===== config.mk =====
export PLATFORM = ihp-sg13g2
export DESIGN_NAME = dyn_phase_shift_ctrl
export DESIGN_NICKNAME = d
export VERILOG_FILES = /design/src/rtl/ps_ctrl_pkg.sv /design/src/rtl/ps_watchdog.sv /design/src/rtl/dyn_phase_shift_ctrl.sv
export SDC_FILE = /design/constraint.sdc
export NUM_CORES = 1
export LEC_CHECK = 0
export BUFFER_PORTS_ARGS = -buffer_cell sg13g2_buf_2
export CORE_MARGIN = 20
export CORE_UTILIZATION = 47
export CTS_CLUSTER_SIZE = 5
export DETAILED_ROUTE_END_ITERATION = 12
export PLACE_DENSITY_LB_ADDON = 0.3
export SLEW_MARGIN = 20
export SYNTH_ARGS = -nofsm -noshare
export SYNTH_HDL_FRONTEND = slang
export SYNTH_HIERARCHICAL = 1
export SYNTH_SLANG_ARGS = --single-unit

===== constraint.sdc =====
create_clock -name clk -period 3.32 [get_ports clk]
set_input_delay 0.498 -clock clk [delete_from_list [all_inputs] [get_ports clk]]
set_output_delay 0.498 -clock clk [all_outputs]
set_load 0.005 [all_outputs]

===== src/rtl/ps_ctrl_pkg.sv =====
// Shared types, default sizes and the target clamp helper for the
// dynamic fine phase shift sequencer.
package ps_ctrl_pkg;

    typedef enum logic [1:0] {
        IDLE      = 2'd0,
        ISSUE     = 2'd1,
        WAIT_DONE = 2'd2
    } ps_state_e;

    localparam int DEF_SHIFT_W   = 16;
    localparam int DEF_MAX_STEPS = 1120;

    // Saturate a signed step count to +/-lim. Works on 32-bit ints so the
    // caller sign-extends its SHIFT_W value first and truncates the result.
    function automatic int clamp_steps(input int v, input int lim);
        if (v > lim) begin
            return lim;
        end
        if (v < -lim) begin
            return -lim;
        end
        return v;
    endfunction

endpackage


===== src/rtl/ps_watchdog.sv =====
// Cycle counter that flags the LIMIT-th consecutive enabled cycle.
// Used only when PS_TIMEOUT_EN is defined to bound the wait for psdone.
module ps_watchdog #(
    parameter int LIMIT = 64
) (
    input  logic clk,
    input  logic rst,
    input  logic clr,
    input  logic en,
    output logic expire
);

    localparam int CNT_W = $clog2(LIMIT + 1);

    logic [CNT_W-1:0] cnt_q;

    // Count enabled cycles; clear has priority so each wait starts from zero.
    always_ff @(posedge clk or posedge rst) begin
        if (rst) begin
            cnt_q <= '0;
        end else if (clr) begin
            cnt_q <= '0;
        end else if (en && (cnt_q != CNT_W'(LIMIT - 1))) begin
            cnt_q <= cnt_q + CNT_W'(1);
        end
    end

    // Expire during the LIMIT-th enabled cycle (count starts at 0 in the first).
    always_comb begin
        expire = en && (cnt_q == CNT_W'(LIMIT - 1));
    end

endmodule


===== src/rtl/dyn_phase_shift_ctrl.sv =====
// Dynamic fine phase shift sequencer. Accepts a signed target (in steps),
// clamps it to +/-MAX_STEPS and walks cur_shift toward it one PSEN/PSDONE
// step at a time. Optional psdone watchdog: define PS_TIMEOUT_EN.
//
// Request handshake: a target transfers on a rising clk edge where
// req_valid && req_ready are both high. req_ready depends only on state and
// locked (never on req_valid); once accepted the request is consumed and the
// requester may change req_target freely.
module dyn_phase_shift_ctrl
    import ps_ctrl_pkg::*;
#(
    parameter int SHIFT_W        = DEF_SHIFT_W,
    parameter int MAX_STEPS      = DEF_MAX_STEPS,
    parameter int TIMEOUT_CYCLES = 64
) (
    input  logic                      clk,
    input  logic                      rst,
    input  logic                      locked,
    input  logic                      req_valid,
    output logic                      req_ready,
    input  logic signed [SHIFT_W-1:0] req_target,
    output logic                      psen,
    output logic                      psincdec,
    input  logic                      psdone,
    output logic signed [SHIFT_W-1:0] cur_shift,
    output logic                      busy,
    output logic                      done,
    output logic                      err,
    output logic [1:0]                dbg_state
);

    ps_state_e                 state_q, state_d;
    logic signed [SHIFT_W-1:0] tgt_q, tgt_d;
    logic signed [SHIFT_W-1:0] cur_d;
    logic                      psen_d, psincdec_d, done_d, err_d;
    logic                      accept;
    logic                      wd_expire;

`ifdef PS_TIMEOUT_EN
    ps_watchdog #(
        .LIMIT (TIMEOUT_CYCLES)
    ) u_watchdog (
        .clk    (clk),
        .rst    (rst),
        .clr    (state_q != WAIT_DONE),
        .en     (state_q == WAIT_DONE),
        .expire (wd_expire)
    );
`else
    logic unused_timeout_cfg;
    assign unused_timeout_cfg = (TIMEOUT_CYCLES > 0);
    assign wd_expire          = 1'b0;
`endif

    // Handshake and status decode straight from the state register.
    always_comb begin
        req_ready = (state_q == IDLE) && locked;
        accept    = req_valid && req_ready;
        busy      = (state_q != IDLE);
        dbg_state = state_q;
    end

    // Next-state and next-output logic; loss of lock overrides everything.
    always_comb begin
        state_d    = state_q;
        tgt_d      = tgt_q;
        cur_d      = cur_shift;
        psen_d     = 1'b0;
        psincdec_d = psincdec;
        done_d     = 1'b0;
        err_d      = err;
        if (!locked) begin
            state_d = IDLE;
            cur_d   = '0;
            if (state_q != IDLE) begin
                err_d = 1'b1;
            end
        end else begin
            case (state_q)
                IDLE: begin
                    if (accept) begin
                        tgt_d = SHIFT_W'(clamp_steps(int'(req_target), MAX_STEPS));
                        err_d = 1'b0;
                        if (tgt_d == cur_shift) begin
                            done_d = 1'b1;
                        end else begin
                            state_d    = ISSUE;
                            psen_d     = 1'b1;
                            psincdec_d = (tgt_d > cur_shift);
                        end
                    end
                    if (psdone) begin
                        err_d = 1'b1;
                    end
                end
                ISSUE: begin
                    state_d = WAIT_DONE;
                    if (psdone) begin
                        err_d = 1'b1;
                    end
                end
                WAIT_DONE: begin
                    if (psdone) begin
                        cur_d = psincdec ? (cur_shift + SHIFT_W'(1))
                                         : (cur_shift - SHIFT_W'(1));
                        if (cur_d == tgt_q) begin
                            state_d = IDLE;
                            done_d  = 1'b1;
                        end else begin
                            state_d    = ISSUE;
                            psen_d     = 1'b1;
                            psincdec_d = (tgt_q > cur_d);
                        end
                    end else if (wd_expire) begin
                        state_d = IDLE;
                        err_d   = 1'b1;
                    end
                end
                default: begin
                    state_d = IDLE;
                end
            endcase
        end
    end

    // State and registered outputs; async reset returns everything at once.
    always_ff @(posedge clk or posedge rst) begin
        if (rst) begin
            state_q   <= IDLE;
            tgt_q     <= '0;
            cur_shift <= '0;
            psen      <= 1'b0;
            psincdec  <= 1'b0;
            done      <= 1'b0;
            err       <= 1'b0;
        end else begin
            state_q   <= state_d;
            tgt_q     <= tgt_d;
            cur_shift <= cur_d;
            psen      <= psen_d;
            psincdec  <= psincdec_d;
            done      <= done_d;
            err       <= err_d;
        end
    end

endmodule


* Yosys cells after proc, flatten, opt, wreduce, memory -nomap -nowiden
Index checks and enable logic that the tools add are counted.
** Word-level totals
- Flip-flop bits (word level) :: 38
- Input bits :: 21
- Output and inout bits :: 24
- Word-level logic and storage cells :: 89
** Operators by class
- $add $sub $neg :: 2
- Magnitude comparators :: 4
- Equal/unequal tests :: 16
- Multiplexer cells :: 49
- Reductions and logical operators :: 11
** Operators by type and width (count)
- 16-bit two-way mux :: 10
- 16-bit equality test :: 2
- 16-bit greater-than comparator :: 2
- 1-bit two-way mux :: 29
- 16-bit by 2-bit adder with 16-bit output, second input constant :: 1
- 16-bit by 12-bit greater-than comparator with 1-bit output, second input constant :: 1
- 16-bit by 12-bit less-than comparator with 1-bit output, second input constant :: 1
- 16-bit by 2-bit subtractor with 16-bit output, second input constant :: 1
- 3-bit != test, second input constant :: 4
- 11-bit two-way mux :: 1
- 2-bit two-way mux :: 4
- 2-bit != test, second input constant :: 4
- 1-bit case mux with 2 select lines :: 4
- 2-bit case mux with 3 select lines :: 1
- 3-bit AND reduction :: 2
- 6-bit AND reduction :: 1
- 2-bit nonzero test :: 3
- 2-bit by 1-bit != test with 1-bit output, second input constant :: 2
- 4-bit != test, second input constant :: 1
- 4-bit AND reduction :: 1
- 3-bit by 1-bit != test with 1-bit output, second input constant :: 1
- 2-bit by 1-bit equality test with 1-bit output, second input constant :: 1
- 2-bit equality test, second input constant :: 1
- 1-bit logical AND :: 2
- other kinds (2) :: 2

* Logic depth before layout (Yosys ltp)
- Depth in word-level cells :: 20
- Depth in mapped cells :: 13
- Mapped depth without buffers :: 11

* Least setup slack after synthesis
Ideal clock, no wire load.
- Path kind :: input-to-reg
- Start point :: input port req_target[7]
- End point :: register psincdec
- Setup time :: 0.118 ns
- Arrival :: 1.986 ns
- Required time :: 3.202 ns
- Path slack :: 1.216 ns
- Stages :: 12
- Buffers on the path :: 2
- Cell sequence :: buf_8 nand3_1 a221oi_1 nand2b_1 buf_8 nand2_1 a221oi_1 nand4_1 nor4_1 nand2b_1 a221oi_1 mux2_1
** Between the ends
- Cells in the longest elaborated chain, start to end :: 15
- Elaborated cells on any way between the ends :: 25
- Those cells by class :: order compare (3); eq/ne (2); mux (19); reduce/logical (1)
** Ends and longest elaborated chain
- from (decl) :: line dyn_phase_shift_ctrl.sv:21 : input logic signed [SHIFT_W-1:0] req_target,
- 16-bit by 12-bit less-than comparator with 1-bit output :: line ps_ctrl_pkg.sv:20 : if (v < -lim) begin
- 1-bit two-way mux (2 in series) :: line ps_ctrl_pkg.sv:20
- 1-bit two-way mux :: line dyn_phase_shift_ctrl.sv:81 : if (accept) begin
- 1-bit two-way mux :: line dyn_phase_shift_ctrl.sv:79 : case (state_q)
- 1-bit two-way mux :: line dyn_phase_shift_ctrl.sv:72 : if (!locked) begin
- 16-bit two-way mux :: line ps_ctrl_pkg.sv:23 : return v;
- 16-bit two-way mux (*) :: line ps_ctrl_pkg.sv:20
- 16-bit two-way mux (*) :: line dyn_phase_shift_ctrl.sv:81
- 16-bit two-way mux (*) :: line dyn_phase_shift_ctrl.sv:79
- 16-bit two-way mux (*) :: line dyn_phase_shift_ctrl.sv:72
- 16-bit greater-than comparator :: line dyn_phase_shift_ctrl.sv:89 : psincdec_d = (tgt_d > cur_shift);
- 1-bit two-way mux :: line dyn_phase_shift_ctrl.sv:84 : if (tgt_d == cur_shift) begin
- 1-bit two-way mux :: line dyn_phase_shift_ctrl.sv:81
- 1-bit case mux with 2 select lines :: line dyn_phase_shift_ctrl.sv:79
- to (signal assigned) :: line dyn_phase_shift_ctrl.sv:141 : psincdec <= psincdec_d;
- to (decl) :: line dyn_phase_shift_ctrl.sv:23 : output logic psincdec,
Mark *: on every way between the ends. The rest lies on a longest branch, timed or not. The select of a mux whose other input is x is not followed.
A chain may end at the register's enable or synchronous reset.

* Worst setup path after layout
- Start point :: register cur_shift[0]
- End point :: register psincdec
** Between the ends
- Cells in the longest elaborated chain, start to end :: 6
- Elaborated cells on any way between the ends :: 15
- Those cells by class :: add/sub (2); order compare (2); eq/ne (4); mux (6); reduce/logical (1)
** Ends and longest elaborated chain
- from (decl) :: line dyn_phase_shift_ctrl.sv:25 : output logic signed [SHIFT_W-1:0] cur_shift,
- from (signal assigned) :: line dyn_phase_shift_ctrl.sv:139 : cur_shift <= cur_d;
- 16-bit by 2-bit subtractor with 16-bit output / 16-bit by 2-bit adder with 16-bit output (equally long branches) :: line dyn_phase_shift_ctrl.sv:105, dyn_phase_shift_ctrl.sv:104
- 16-bit two-way mux :: line dyn_phase_shift_ctrl.sv:104 : cur_d = psincdec ? (cur_shift + SHIFT_W'(1))
- 16-bit greater-than comparator :: line dyn_phase_shift_ctrl.sv:112 : psincdec_d = (tgt_q > cur_d);
- 1-bit two-way mux :: line dyn_phase_shift_ctrl.sv:106 : if (cur_d == tgt_q) begin
- 1-bit two-way mux :: line dyn_phase_shift_ctrl.sv:103 : if (psdone) begin
- 1-bit case mux with 2 select lines :: line dyn_phase_shift_ctrl.sv:79
Several ways; a longest one is shown, not always the timed one. The select of a mux whose other input is x is not followed.

==> impl_metrics.yaml <==
outcome:
  status: "complete, no violations"
final_layout:
  design_area_sq_mm: 0.00640
  regArea_sq_mm: 0.00167
  final_cell_mix: "nor2_1, buf_2, o21ai_1, nand2_1, inv_1"
  mostFrequentLayoutCell: "nor2_1"
  drive_gt1_share_pct: 13.2
  multiInputGateArea_sq_mm: 0.00382
  final_nets: 533
  fillCellCount: 767
  area_growth_pct: 5.35
  diodes: 0
clock_network:
  clock_latency_ns: 0.23
  cts_root_buf: "buf_4"
  htree_levels: 3
  cts.reportedPaths.clkPinSlew_ns: 0.05
  cts.sink_count: 34
  clockBufferDepth: 2
  cts_tree: "built"
  cts-hold-fix-buffers: 0
  cts_buffers: 9
  cts_resized: 0
  postCtsSetupBuffers: 0
synth:
  ys_types: 36
  syn_area_sq_mm: 0.00607
  syn_area_per_cell_sq_um: 13.2
  synth_fp_nets: 482
  synth-seq-area-share_pct: 27.4
  synth-seq-cells: 34
  synth_cells: 461
  synth_ff_type: "dfrbpq_1"
  synth_warnings: 3
worst_hold_path:
  worst_hold_path_type: "register to register"
pwr:
  power_density_mw_per_mm2: 193
  ir_worst_vdd_v: 0.00194
  power.leakage_nw: 394
critical_path:
  required_ns: 3.44
  arrival_ns: 2.46
  cp_max_fo: 8
  cp-end-kind: "register"
  start_kind: "register"
  path_class: "register to register"
floorplanning:
  die_h_um: 154
  fp-row-count: 29
  start_util_pct: 48.9
  io_pins: 45
  die_width_um: 154
  nWellTaps: 0
  dieArea_sq_mm: 0.0236
  core_region_area_sq_mm: 0.0124
sta:
  rsz0062_at_grt: "false"
  skew_ns: 0.00878
  tightest_slew_ns: 0.358
  drv_slew: 0
  drv_fanout: 0
  slew-limit-headroom_pct: 85.7
  final_hold_viol_count: 0
  max_freq_ghz: 0.426
  timing.final.crit_period_ns: 2.35
  setup_tns_ns: 0
  final-setup-viol-count: 0
  period_share_pct: 70.8
run:
  maxCapViolations: 0
global_route:
  grt_use_total_pct: 7.46
  antenna_found_initial: 0
  grt_pass1_wl_um: 20500
  grt_max_degree: 9
  grt_overflow: 0
  grt_pass1_vias: 3367
routing:
  drtAntennaViolNets: 0
  routed_via_density: 6.58
  drc: 0
  initialDrtViolationCount: 218
  vias: 3394
  drt_wl_total_um: 12600
  avgRoutedWirePerCell_um: 24.5
  drt_pass1_iterations: 4
place:
  gp_congestion: 0.503
  portBuffers: 44
  dp_hpwl_um: 10300
  postPlaceCellArea_sq_mm: 0.00624
-- registers in the layout, summed over array words and instances, names as in the netlist --
register and flops:
tgt_q 12, dbg_state 2, done 1, cur_shift 16, psincdec 1, psen 1
err 1
-- cell families (layout without fill, tap and decap cells) --
kind of cell           Yosys count  count (layout)  synth area share [%]
XOR/XNOR                        39              39                  9.32
buffers and inverters           60             115                  9.74
AND/OR/NAND/NOR                224             224                  34.9
flip-flops                      34              34                  27.4
multiplexers                     8               8                  2.45
AO/OA/AOI/OAI                   96              96                  16.1
-- through the flow --
step | setup slack [ns] | cells | hold WS [ns] | utilization, % | total power [mW]
final | 0.971 | 516 | 0.299 | 51.5 | 1.24
after floorplan | 1.22 | 461 | 0.270 | - | 0.955
after CTS | 1.00 | 516 | 0.297 | 51.5 | 1.24
after detailed placement | 0.825 | 501 | 0.286 | 50.2 | 1.03
after global placement | 0.904 | 501 | 0.284 | 50.2 | 1.02
after global routing | 0.819 | 516 | 0.308 | 51.5 | 1.30
-- final timing paths --
path	startpoint	end	slack (ns)	depth (start not counted)
worst max-delay path	cur_shift[0]	psincdec	0.97	12
worst min-delay path	tgt_q[6]	tgt_q[6]	0.30	2
worst max register to register	cur_shift[0]	psincdec	0.97	12
worst min register to register	tgt_q[6]	tgt_q[6]	0.30	2
max in group asynchronous	rst	cur_shift[12]	2.15	4
min in group asynchronous	rst	tgt_q[1]	0.64	2
-- cell type report --
cell class / count / share of cell area [%]
clock buffer: 9 / 2.04
clock inverter: 6 / 0.510
inverter: 29 / 2.47
multi-input combinational: 367 / 59.7
sequential: 34 / 26.0
timing repair buffer: 71 / 9.30
-- metal layers --
layer,wire (um),vias to the layer above,global-route usage [%]
Metal5,40,-,0
Metal4,395,2,0
Metal3,5960,86,12.2
Metal2,6240,1576,18.3
Metal1,-,1730,-
-- worst max-delay path: stages, from the launching register on --
cell	delay [ns]
dfrbpq_1	0.20
buf_1	0.16
nor4_2	0.27
and4_1	0.29
nand4_1	0.24
and2_1	0.15
mux2_2	0.17
a22oi_1	0.10
nor4_2	0.27
nor4_1	0.12
o21ai_1	0.07
nand3_1	0.09
mux2_1	0.12
-- cell usage after synthesis (8+ instances only) --
master	count	area share, %
a21oi_1	24	3.6
a221oi_1	12	2.9
a22oi_1	14	2.5
and2_1	24	3.6
buf_1	11	1.3
buf_4	9	2.2
dfrbpq_1	34	27
inv_1	29	2.6
nand2_1	38	4.5
nand2b_1	15	2.2
nand3_1	19	2.8
nand4_1	10	1.8
nor2_1	50	6.0
nor2b_1	13	1.9
nor3_1	8	1.2
nor4_1	8	1.4
o21ai_1	41	6.1
xnor2_1	30	7.2
xor2_1	9	2.2
-- where the power goes --
part / switching, mW / total [mW] / internal [mW]
Clock: 0.102 / 0.207 / 0.105
Sequential: 0.0236 / 0.614 / 0.591
Combinational: 0.235 / 0.417 / 0.181
Total: 0.361 / 1.24 / 0.876
Power figures use the tool's default switching activity.
